==> config.mk <==
export PLATFORM = asap7
export DESIGN_NAME = inst_responder
export DESIGN_NICKNAME = d
export VERILOG_FILES = /design/src/rtl/inst_responder.sv
export SDC_FILE = /design/constraint.sdc
export NUM_CORES = 1
export LEC_CHECK = 0
export BUFFER_PORTS_ARGS = -buffer_cell BUFx2_ASAP7_75t_R
export CORE_MARGIN = 0.75
export CORE_UTILIZATION = 62
export CORNER = TC
export CTS_CLUSTER_SIZE = 16
export DETAILED_ROUTE_END_ITERATION = 7
export GPL_TIMING_DRIVEN = 0
export PLACE_DENSITY = 0.95
export SLEW_MARGIN = 10
export SYNTH_ARGS = -nofsm -noshare
export SYNTH_HDL_FRONTEND = slang
export SYNTH_SLANG_ARGS = --single-unit
==> constraint.sdc <==
# times in ps, capacitances in fF
create_clock -name clk -period 609 [get_ports clk]
set_input_delay 60.9 -clock clk [delete_from_list [all_inputs] [get_ports clk]]
set_output_delay 60.9 -clock clk [all_outputs]
set_load 2 [all_outputs]
==> src/rtl/inst_responder.sv <==
// Core-side responder: tracks controller instruction words and returns burst/load/exec/drain status.
// Optional protocol checker is built when PROTO_CHECK_EN is defined; otherwise proto_err is tied low.
module inst_responder #(
    parameter int Q_DEPTH     = 8,
    parameter int K_DEPTH     = 8,
    parameter int LD_CYCLES   = 9,
    parameter int EXEC_CYCLES = 8,
    parameter int OUT_LAT     = 4,
    parameter int P_DEPTH     = 8
) (
    input  logic        clk,
    input  logic        reset,
    input  logic [19:0] inst,
    output logic        q_full,
    output logic        k_full,
    output logic        ld_done,
    output logic        exec_done,
    output logic        out_wr,
    output logic        p_full,
    output logic [2:0]  phase,
    output logic        proto_err
);

    // state | meaning
    // IDLE  | instruction bus quiet for two cycles
    // QW    | qmem write burst
    // KW    | kmem write burst
    // LD    | array load
    // EX    | execute
    // DRAIN | ofifo results pending
    // PW    | pmem write / ofifo read
    // SFP   | special-function control active
    typedef enum logic [2:0] {
        IDLE  = 3'd0,
        QW    = 3'd1,
        KW    = 3'd2,
        LD    = 3'd3,
        EX    = 3'd4,
        DRAIN = 3'd5,
        PW    = 3'd6,
        SFP   = 3'd7
    } phase_t;

    localparam logic [4:0] Q_LIM   = 5'(Q_DEPTH);
    localparam logic [4:0] K_LIM   = 5'(K_DEPTH);
    localparam logic [4:0] P_LIM   = 5'(P_DEPTH);
    localparam logic [4:0] LD_LIM  = 5'(LD_CYCLES);
    localparam logic [4:0] EX_LIM  = 5'(EXEC_CYCLES);
    localparam logic [4:0] LAT_LD  = 5'(OUT_LAT);
    localparam logic [4:0] CNT_MAX = 5'd31;

    function automatic logic [4:0] sat_inc(input logic [4:0] v, input logic [4:0] lim);
        return (v >= lim) ? v : v + 5'd1;
    endfunction

    // A rising write strobe restarts the burst with this cycle counted as word one.
    function automatic logic [4:0] burst_next(input logic [4:0] cnt, input logic wr,
                                              input logic rise, input logic [4:0] lim);
        if (rise)
            return 5'd1;
        else if (wr)
            return sat_inc(cnt, lim);
        else
            return cnt;
    endfunction

    logic [19:0] prev_inst;
    logic [4:0]  q_cnt, k_cnt, p_cnt, ld_cnt, ex_cnt, lat_cnt;
    logic [4:0]  q_cnt_nx, k_cnt_nx, p_cnt_nx, ld_cnt_nx, ex_cnt_nx, lat_cnt_nx;
    logic        q_rise, k_rise, p_wr, p_rise, ex_rise, ex_fall;
    logic        out_wr_nx, lat_done;
    phase_t      state, state_nx;
    logic        unused_bits;

    assign unused_bits = ^{inst[15:8], inst[5], inst[3], inst[1]};

    assign q_rise  = inst[4] & ~prev_inst[4];
    assign k_rise  = inst[2] & ~prev_inst[2];
    assign p_wr    = inst[0] & inst[16];
    assign p_rise  = p_wr & ~(prev_inst[0] & prev_inst[16]);
    assign ex_rise = inst[7] & ~prev_inst[7];
    assign ex_fall = ~inst[7] & prev_inst[7];

    assign q_cnt_nx  = burst_next(q_cnt, inst[4], q_rise, Q_LIM);
    assign k_cnt_nx  = burst_next(k_cnt, inst[2], k_rise, K_LIM);
    assign p_cnt_nx  = burst_next(p_cnt, p_wr, p_rise, P_LIM);
    assign ld_cnt_nx = inst[6] ? sat_inc(ld_cnt, CNT_MAX) : 5'd0;
    assign ex_cnt_nx = inst[7] ? sat_inc(ex_cnt, CNT_MAX) : 5'd0;

    always_comb begin
        lat_cnt_nx = lat_cnt;
        lat_done   = 1'b0;
        if (ex_rise) begin
            lat_cnt_nx = 5'd0;
        end else if (ex_fall) begin
            lat_cnt_nx = LAT_LD;
        end else if (lat_cnt != 5'd0) begin
            lat_cnt_nx = lat_cnt - 5'd1;
            lat_done   = (lat_cnt == 5'd1);
        end
        // ofifo read takes precedence over a countdown finishing in the same cycle
        if (inst[16])
            out_wr_nx = 1'b0;
        else if (lat_done)
            out_wr_nx = 1'b1;
        else
            out_wr_nx = out_wr;
    end

    always_ff @(posedge clk) begin
        if (!reset) begin
            prev_inst <= '0;
            q_cnt     <= '0;
            k_cnt     <= '0;
            p_cnt     <= '0;
            ld_cnt    <= '0;
            ex_cnt    <= '0;
            lat_cnt   <= '0;
            q_full    <= 1'b0;
            k_full    <= 1'b0;
            p_full    <= 1'b0;
            ld_done   <= 1'b0;
            exec_done <= 1'b0;
            out_wr    <= 1'b0;
        end else begin
            prev_inst <= inst;
            q_cnt     <= q_cnt_nx;
            k_cnt     <= k_cnt_nx;
            p_cnt     <= p_cnt_nx;
            ld_cnt    <= ld_cnt_nx;
            ex_cnt    <= ex_cnt_nx;
            lat_cnt   <= lat_cnt_nx;
            q_full    <= ~q_rise & (q_cnt_nx == Q_LIM);
            k_full    <= ~k_rise & (k_cnt_nx == K_LIM);
            p_full    <= ~p_rise & (p_cnt_nx == P_LIM);
            ld_done   <= inst[6] & (ld_cnt_nx >= LD_LIM);
            exec_done <= inst[7] & (ex_cnt_nx >= EX_LIM);
            out_wr    <= out_wr_nx;
        end
    end

    always_ff @(posedge clk) begin
        if (!reset)
            state <= IDLE;
        else
            state <= state_nx;
    end

    always_comb begin
        state_nx = state;
        if (inst == 20'd0 && prev_inst == 20'd0)
            state_nx = IDLE;
        else if (inst[19:17] != 3'd0)
            state_nx = SFP;
        else if (inst[16])
            state_nx = PW;
        else if (out_wr || lat_cnt != 5'd0)
            state_nx = DRAIN;
        else if (inst[7])
            state_nx = EX;
        else if (inst[6])
            state_nx = LD;
        else if (inst[2])
            state_nx = KW;
        else if (inst[4])
            state_nx = QW;
    end

    assign phase = state;

`ifdef PROTO_CHECK_EN
    logic [4:0] q_run;
    logic       viol;

    // q_run counts consecutive qmem write cycles independently of the burst counter
    always_comb begin
        viol = (inst[4] & inst[5]) | (inst[2] & inst[3]) | (inst[0] & inst[1]) |
               (inst[6] & inst[7]) |
               ((inst[19] & inst[18]) | (inst[19] & inst[17]) | (inst[18] & inst[17])) |
               (inst[4] & (q_run >= Q_LIM));
    end

    always_ff @(posedge clk) begin
        if (!reset) begin
            q_run     <= '0;
            proto_err <= 1'b0;
        end else begin
            q_run     <= inst[4] ? sat_inc(q_run, CNT_MAX) : 5'd0;
            proto_err <= proto_err | viol;
        end
    end
`else
    assign proto_err = 1'b0;
`endif

endmodule

==> results.json, run 1 <==
{
  "status": "finished, final reports clean",
  "finalNonFillerCells": 368,
  "start_util": 0.6492,
  "syn-cell-area_um2": 35.78,
  "crit_path_max_fanout": 6,
  "min_period_over_period": 0.4356,
  "first_global_vias": 2368,
  "min_period_ps": 265.3,
  "crit_arrival_ps": 324,
  "vias": 2357,
  "rsz0062_at_grt": "no",
  "vias_per_cell": 6.405,
  "top_layer_used": "M5",
  "power_density_nw_per_um2": 5315,
  "post_cts_resized": 0,
  "startpoint": "lat_cnt[0]",
  "slew_headroom": 0.8177,
  "layout-drive-gt1-share": 0.3280,
  "syn-instance-count": 270,
  "hold_path_depth": 2,
  "reg2reg_slack_ps": 344,
  "gp_congestion": 0.5699,
  "drv_cap": 0,
  "ir_drop_uv": 1108,
  "die_h_um": 9.096,
  "avgSynthCellArea_um2": 0.1325,
  "h-tree-depth": 3,
  "rows": 27,
  "syn_nets": 292,
  "cts_setup_buffers": 0,
  "gr-usage-all-layers": 0.09449,
  "hold_violations": 0,
  "fin_skew_ps": 5.220,
  "utilization": 0.7431,
  "worst-setup-path-type": "register to register",
  "clock_latency_ps": 61,
  "crit_path_top_delay_cell": "DFFHQNx1",
  "synth_top_area_cell": "DFFHQNx1",
  "total_power_mw": 0.2177,
  "final_common_cell": "DFFHQNx1",
  "start_kind": "register",
  "dp_cells": 353,
  "crit_path_end": "phase[0]",
  "numCtsBuffers": 9,
  "drt_iter0_markers": 39,
  "clk_path_buf_depth": 2,
  "ys_types": 28,
  "r2r_end": "phase[0]",
  "setup_violations": 0,
  "m3_wirelength_um": 280,
  "dr_wl_m4_um": 44,
  "clk_pin_slew_ps": 29,
  "grt_max_degree": 11,
  "dp_hpwl_um": 424,
  "drt-total-wl_um": 556,
  "synth-seq-area-share": 0.4808,
  "r2r_cells": 5,
  "root_buffer": "BUFx2",
  "fmax_ghz": 3.770,
  "ios": 32,
  "synth-seq-cells": 59,
  "dieArea_um2": 82.74,
  "tightest_slew_ps": 58.35,
  "synth_top_area_frac": 0.4808,
  "port_buffers": 29,
  "end_kind": "register",
  "p_leak_nw": 34.48,
  "die_w_um": 9.096,
  "critPathRequiredTime_ps": 667,
  "wl_per_cell_um": 1.511,
  "cp_slowest_stage_delay_ps": 77,
  "core_um2": 55.11,
  "wl_m2_um": 204,
  "rr_startpoint": "lat_cnt[0]",
  "ys_top_cells_by_area": "DFFHQNx1 48%, AND2x2 5.4%, AND3x1 5.4%",
  "grt_pass1_wl_um": 951,
  "n_antenna_cell": 0,
  "path_cells": "AND3x2 > AND4x1 > AOI21x1 > OR4x1 > OA211x2",
  "dr.pass1.iters": 4,
  "ant_nets": 0,
  "final_cell_mix": "59 x DFFHQNx1, 45 x BUFx2, 37 x INVx1, 22 x AND2x2, 22 x AND3x1",
  "cts_hold_buf": 0,
  "area_growth_pct": 14.47,
  "clock-sinks": 59,
  "drcViolationCount": 0,
  "slew_viol_final": 0,
  "hold_class": "input pin to register",
  "finalSetupTns_ps": 0,
  "ys_warn_count": 1,
  "fin_nets": 332,
  "grt_overflow": 0,
  "cts_tree": "done"
}
## where the power goes
group | internal [mW] | switching (mW) | total [mW]
Combinational | 0.0106 | 0.00992 | 0.0206
Sequential | 0.117 | 0.00288 | 0.120
Clock | 0.0388 | 0.0387 | 0.0775
Total | 0.166 | 0.0515 | 0.218
## synthesized netlist by cell type
cell	count
XNOR2x2	3
AND2x2	22
DFFHQNx1	59
XOR2x2	2
NOR3x1	2
OR3x2	1
TIELOx1	1
AND3x2	1
INVx2	1
OR2x2	4
OAI21x1	6
OR5x1	5
NAND3x1	1
INVx1	37
NOR2x1	11
NAND2x1	19
BUFx3	1
OA21x2	11
BUFx2	6
OR4x1	10
OA211x2	7
AO221x1	1
AND3x1	22
AND4x1	9
AO21x1	10
AND5x1	1
OR3x1	9
AOI21x1	8
## how the worst min path moves through the flow
stage / start / slack [ps] / end
CTS: inst[10] / 15 / prev_inst[10]
floorplan: p_cnt[4] / 57 / p_cnt[4]
detailed placement: p_cnt[3] / 60 / p_cnt[3]
global route: inst[8] / 10 / prev_inst[8]
global placement: p_cnt[4] / 59 / p_cnt[4]
finish: inst[10] / 16 / prev_inst[10]
## registers in the layout (all words and copies together) (netlist names)
name and cells:
out_wr 1, p_full 1, ld_done 1, q_full 1, prev_inst 20, k_cnt 5
ex_cnt 5, p_cnt 5, phase 3, ld_cnt 5, k_full 1, exec_done 1
q_cnt 5, lat_cnt 5
## kinds of logic after synthesis
group,synth area share
AO/OA/AOI/OAI,0.1284
AND/OR/NAND/NOR,0.3056
other,0.001222
buffers and inverters,0.06153
XOR/XNOR,0.02241
flip-flops,0.4808
## per-stage QoR
| step | worst slack (ps) | area, um^2 | hold WS [ps] |
|---|---|---|---|
| after detailed placement | 329.0 | 39.47 | 60.03 |
| after floorplan | 359.6 | 35.78 | 57.20 |
| after global routing | 338.7 | 40.96 | 10.07 |
| final | 343.7 | 40.96 | 15.74 |
| after global placement | 329.8 | 39.47 | 58.99 |
| after CTS | 344.4 | 40.96 | 14.54 |
## area by class of cell
cell class	count	area (um^2)
multi-input cells	165	16.33
well taps	54	1.575
tie cells	1	0.04374
plain buffers	7	0.5249
repair buffers	29	2.114
flip-flops and latches	59	17.20
inverters	38	1.677
fillers	266	14.16
clock buffers	15	1.487
## layer usage
metal | GRT usage | up-vias
M5 | 0.03875 | 0
M2 | 0.1910 | 1207
M7 | 0 | -
M6 | 0 | 0
M3 | 0.1916 | 127
M4 | 0.03959 | 34
M1 | - | 989
## worst max-delay path: cells and delay by family (launching register included)
kind               cells  cell delay [ps]
and+or+nand+nor        3              133
AOI/OAI and AO/OA      2               52
DFF                    1               77
(Power assumes the default switching activity.)
==> run 2, diff against run 1 <==
--- a/config.mk
+++ b/config.mk
@@ -7,12 +7,12 @@
 export LEC_CHECK = 0
 export BUFFER_PORTS_ARGS = -buffer_cell BUFx2_ASAP7_75t_R
 export CORE_MARGIN = 0.75
-export CORE_UTILIZATION = 62
+export CORE_UTILIZATION = 58
 export CORNER = TC
 export CTS_CLUSTER_SIZE = 16
 export DETAILED_ROUTE_END_ITERATION = 7
 export GPL_TIMING_DRIVEN = 0
-export PLACE_DENSITY = 0.95
+export PLACE_DENSITY = 0.92
 export SLEW_MARGIN = 10
 export SYNTH_ARGS = -nofsm -noshare
 export SYNTH_HDL_FRONTEND = slang
==> constraint.sdc (replaced) <==
# times in ps, capacitances in fF
create_clock -name clk -period 270 [get_ports clk]
set_input_delay 27 -clock clk [delete_from_list [all_inputs] [get_ports clk]]
set_output_delay 27 -clock clk [all_outputs]
set_load 2 [all_outputs]
==> results.json, run 2 (synthesis results as in run 1) <==
{
  "rsz0062_at_grt": "no",
  "largest_reg_flops": 20,
  "ir_drop_uv": 3533,
  "tightest_slew_ps": 57.58,
  "fin_skew_ps": 5.709,
  "wl_per_cell_um": 1.564,
  "clk_path_buf_depth": 2,
  "clock-sinks": 59,
  "n_antenna_cell": 0,
  "critPathBufInv": 0,
  "worst-setup-path-type": "register to register",
  "slew_viol_final": 0,
  "numCtsBuffers": 9,
  "drv_cap": 0,
  "worst_hold_slack_ps": 5.604,
  "design_area_um2": 43.49,
  "grt_overflow": 0,
  "crit_path_max_fanout": 6,
  "crit_arrival_ps": 322,
  "finalSetupTns_ps": 0,
  "vias": 2555,
  "final_common_cell": "BUFx2",
  "clk_pin_slew_ps": 31,
  "clock_latency_ps": 63,
  "layout-drive-gt1-share": 0.4006,
  "critPathTopFamily": "simple AND/OR/NAND/NOR gates",
  "path_cells": "AND3x2 > AND4x1 > AOI21x1 > OR4x1 > OA211x2",
  "grt_max_degree": 11,
  "min_period_ps": 264.4,
  "area_growth_pct": 21.56,
  "gp_congestion": 0.5624,
  "ant_nets": 0,
  "core_um2": 59.19,
  "placed_cell_area_um2": 39.53,
  "drt-total-wl_um": 638,
  "ios": 32,
  "slew_headroom": 0.8201,
  "vias_per_cell": 6.262,
  "start_util": 0.6044,
  "cts_tree": "done",
  "critPathRequiredTime_ps": 328,
  "power_density_nw_per_um2": 10990,
  "end_kind": "register",
  "gr-usage-all-layers": 0.09808,
  "dieArea_um2": 87.50,
  "hold_violations": 0,
  "drcViolationCount": 0,
  "h-tree-depth": 3,
  "rows": 28,
  "root_buffer": "BUFx2",
  "port_buffers": 29,
  "die_h_um": 9.354,
  "fmax_ghz": 3.782,
  "top_register": "prev_inst",
  "post_cts_resized": 0,
  "first_global_vias": 2516,
  "cp_slowest_stage_delay_ps": 73,
  "die_w_um": 9.354,
  "drt_iter0_markers": 78,
  "setup_violations": 0,
  "dp_hpwl_um": 408.9,
  "hold_class": "input pin to register",
  "start_kind": "register",
  "dr.pass1.iters": 4,
  "min_period_over_period": 0.9794,
  "fin_nets": 369,
  "status": "finished, final reports clean",
  "crit_path_top_delay_cell": "DFFHQNx1",
  "final_cell_mix": "81 x BUFx2, 59 x DFFHQNx1, 37 x INVx1, 22 x AND2x2, 22 x AND3x1",
  "p_leak_nw": 36.69,
  "grt_pass1_wl_um": 1087
}
## run 2: cell count changes in the layout (fill, tap and decap cells not counted)
cell / delta
BUFx10: -2
BUFx3: +1
BUFx2: +36
BUFx4f: -1
INVx3: +4
## run 2: report_power, final
group,internal [mW],switching (mW)
combinational,0.0306,0.0255
sequential,0.263,0.00668
clock,0.0561,0.0959
total,0.350,0.128
## run 2: per-layer routing
metal | track usage | wire length, um | vias to the layer above
M4 | 0.05209 | 60 | 22
M1 | - | - | 1064
M5 | 0.02310 | 17 | 0
M7 | 0 | 0 | -
M3 | 0.2144 | 345 | 155
M6 | 0 | 0 | 0
M2 | 0.1847 | 215 | 1314
## run 2: layout make-up
type                            instances  area (um^2)
Clock inverter                          4       0.2916
Fill cell                             258        15.70
Tap cell                               56        1.633
Timing Repair Buffer                   66        4.826
Sequential cell                        59        17.20
Multi-Input combinational cell        165        16.33
Inverter                               38        1.677
Buffer                                  7       0.5249
Clock buffer                           12       0.9623
Tie cell                                1      0.04374
## run 2: worst register-to-register path: stages, from the launching register on
cell	delay [ps]
DFFHQNx1	73
AND3x2	48
AND4x1	48
AOI21x1	16
OR4x1	38
OA211x2	36
## run 2: worst paths after layout
path                                  from  cells after the start  slack, ps       endpoint
worst max-delay path            lat_cnt[0]                      5          6       phase[0]
worst min-delay path              inst[16]                      3          6  prev_inst[16]
worst max register to register  lat_cnt[0]                      5          6       phase[0]
worst min register to register    p_cnt[4]                      1         60       p_cnt[4]
## run 2: stage by stage
| stage | std cells | utilization | total power, mW | setup slack [ps] |
|---|---|---|---|---|
| 4_1_cts | 405 | 0.7308 | 0.4760 | 4.618 |
| 2_1_floorplan | 270 | - | 0.3143 | 24.77 |
| 3_3_place_gp | 355 | 0.6677 | 0.3259 | 15.32 |
| 3_5_place_dp | 355 | 0.6677 | 0.3266 | 12.54 |
| 6_report | 408 | 0.7347 | 0.4780 | 5.572 |
| 5_1_grt | 408 | 0.7347 | 0.4903 | 1.806 |
## run 2: timing repair
| action | in CTS | in global routing |
|---|---|---|
| hold endpoints to repair | 22 | 2 |
| setup buffers | 0 | 1 |
| setup endpoints to repair | 0 | 1 |
| hold buffers | 34 | 2 |
==> run 3, diff against run 2 <==
--- a/config.mk
+++ b/config.mk
@@ -7,12 +7,13 @@
 export LEC_CHECK = 0
 export BUFFER_PORTS_ARGS = -buffer_cell BUFx2_ASAP7_75t_R
 export CORE_MARGIN = 0.75
-export CORE_UTILIZATION = 58
+export CORE_UTILIZATION = 40
 export CORNER = TC
+export CTS_BUF_LIST = BUFx4_ASAP7_75t_R BUFx8_ASAP7_75t_R
 export CTS_CLUSTER_SIZE = 16
 export DETAILED_ROUTE_END_ITERATION = 7
 export GPL_TIMING_DRIVEN = 0
-export PLACE_DENSITY = 0.92
+export PLACE_DENSITY = 0.71
 export SLEW_MARGIN = 10
 export SYNTH_ARGS = -nofsm -noshare
 export SYNTH_HDL_FRONTEND = slang
==> results.json, run 3 (synthesis results as in run 1) <==
{
  "status": "finished, final reports clean",
  "drt-total-wl_um": 584,
  "dr.pass1.iters": 3,
  "finalSetupTns_ps": 0,
  "utilization": 0.5002,
  "grt_max_degree": 11,
  "p_leak_nw": 36.35,
  "cts_tree": "done",
  "vias": 2414,
  "p_int_mw": 0.3723,
  "vias_per_cell": 5.873,
  "final_cell_mix": "63 x BUFx2, 59 x DFFHQNx1, 37 x INVx1, 22 x AND2x2, 22 x AND3x1",
  "core_um2": 86.75,
  "numCtsBuffers": 9,
  "grt_pass1_wl_um": 975,
  "placed_cell_area_um2": 39.88,
  "drt_iter0_markers": 45,
  "seqPwrFrac": 0.543,
  "worst-setup-path-type": "register to register",
  "dieArea_um2": 120.1,
  "die_w_um": 10.96,
  "ir_drop_uv": 3190,
  "slew_headroom": 0.8173,
  "worst_slack_ps": 7.453,
  "end_kind": "register",
  "rows": 34,
  "p_comb_frac": 0.107,
  "hold_violations": 0,
  "r2r_end": "phase[0]",
  "largest_reg_flops": 20,
  "layout-drive-gt1-share": 0.3848,
  "pwr-share-clk": 0.350,
  "drcViolationCount": 0,
  "startpoint": "lat_cnt[0]",
  "p_sw_frac": 0.2522,
  "final_common_cell": "BUFx2",
  "top_register": "prev_inst",
  "rsz0062_at_grt": "no",
  "tightest_slew_ps": 58.48,
  "min_period_over_period": 0.9724,
  "post_cts_resized": 0,
  "grt_overflow": 0,
  "crit_path_end": "phase[0]",
  "start_kind": "register",
  "dp_hpwl_um": 408.2,
  "clk_pin_slew_ps": 21,
  "crit_arrival_ps": 318,
  "design_area_um2": 43.39,
  "hold_class": "input pin to register",
  "clock_latency_ps": 61,
  "n_antenna_cell": 0,
  "wl_per_cell_um": 1.421,
  "ios": 32,
  "clock-sinks": 59,
  "die_h_um": 10.96,
  "area_growth_pct": 21.27,
  "dp_worst_setup_slack_ps": 13.01,
  "clk_path_buf_depth": 2,
  "reg2reg_slack_ps": 7,
  "gp_congestion": 0.5064,
  "drv_cap": 0,
  "critPathRequiredTime_ps": 325,
  "fin_nets": 360,
  "start_util": 0.4124,
  "rr_startpoint": "lat_cnt[0]",
  "first_global_vias": 2328,
  "p_sw_mw": 0.1256,
  "power_density_nw_per_um2": 11480,
  "root_buffer": "BUFx4",
  "slew_viol_final": 0,
  "h-tree-depth": 3,
  "ant_nets": 0,
  "fin_skew_ps": 3.614,
  "gr-usage-all-layers": 0.06245,
  "port_buffers": 29,
  "setup_violations": 0,
  "crit_path_max_fanout": 6,
  "r2r_cells": 5,
  "fmax_ghz": 3.809,
  "min_period_ps": 262.5
}
-- run 3: changes by cell type in the layout (fill, tap and decap cells not counted), sizes merged --
| cell | before | now |
|---|---|---|
| INV | 42 | 43 |
| BUF | 85 | 75 |
-- run 3: critical path: stages (launching register included) --
cell      delay, ps
DFFHQNx1         74
AND3x2           49
AND4x1           46
AOI21x1          15
OR4x1            38
OA211x2          36
-- run 3: per-layer routing --
metal / global-route usage / wire length, um
M2: 0.1312 / 235
M3: 0.1190 / 288
M4: 0.03093 / 36
M5: 0.02491 / 24
M6: 0 / 0
M7: 0 / 0
-- run 3: how the worst min path moves through the flow --
| stage | startpoint | end | slack (ps) | depth (start not counted) |
|---|---|---|---|---|
| final | inst[6] | ld_cnt[4] | 2 | 3 |
| after global routing | inst[10] | prev_inst[10] | 0.2 | 3 |
| after CTS | inst[6] | ld_done | 0.6 | 3 |
| after detailed placement | inst[12] | prev_inst[12] | 51 | 2 |
| after global placement | inst[13] | prev_inst[13] | 51 | 2 |
| after floorplan | reset | p_cnt[0] | 32 | 2 |
-- run 3: timing repair --
item                                   4_1_cts  5_1_grt
setup buffers                                0        0
endpoints found under the hold margin       19        6
hold buffers                                22        6
-- run 3: stage by stage --
step                power [mW]  hold WS [ps]  instances
finish                  0.4979         1.657        411
global route            0.5127        0.1629        411
CTS                     0.4991        0.5783        405
detailed placement      0.3265         51.13        367
global placement        0.3264         51.01        367
floorplan               0.3143         32.38        270
-- run 3: power groups by stage --
stage / Combinational [mW] / Sequential (mW) / Clock (mW)
2_1_floorplan: 0.0347 / 0.280 / 0
3_3_place_gp: 0.0460 / 0.280 / 0
3_5_place_dp: 0.0461 / 0.280 / 0
4_1_cts: 0.0516 / 0.271 / 0.177
5_1_grt: 0.0561 / 0.271 / 0.186
6_report: 0.0532 / 0.271 / 0.174
-- run 3: final cells by class --
cell class	instances	area, um^2
Clock buffer	11	1.123
Buffer	7	0.5249
Inverter	38	1.677
Sequential cell	59	17.20
Tap cell	68	1.983
Clock inverter	5	0.3499
Multi-Input combinational cell	165	16.33
Fill cell	443	43.36
Timing Repair Buffer	57	4.155
Tie cell	1	0.04374
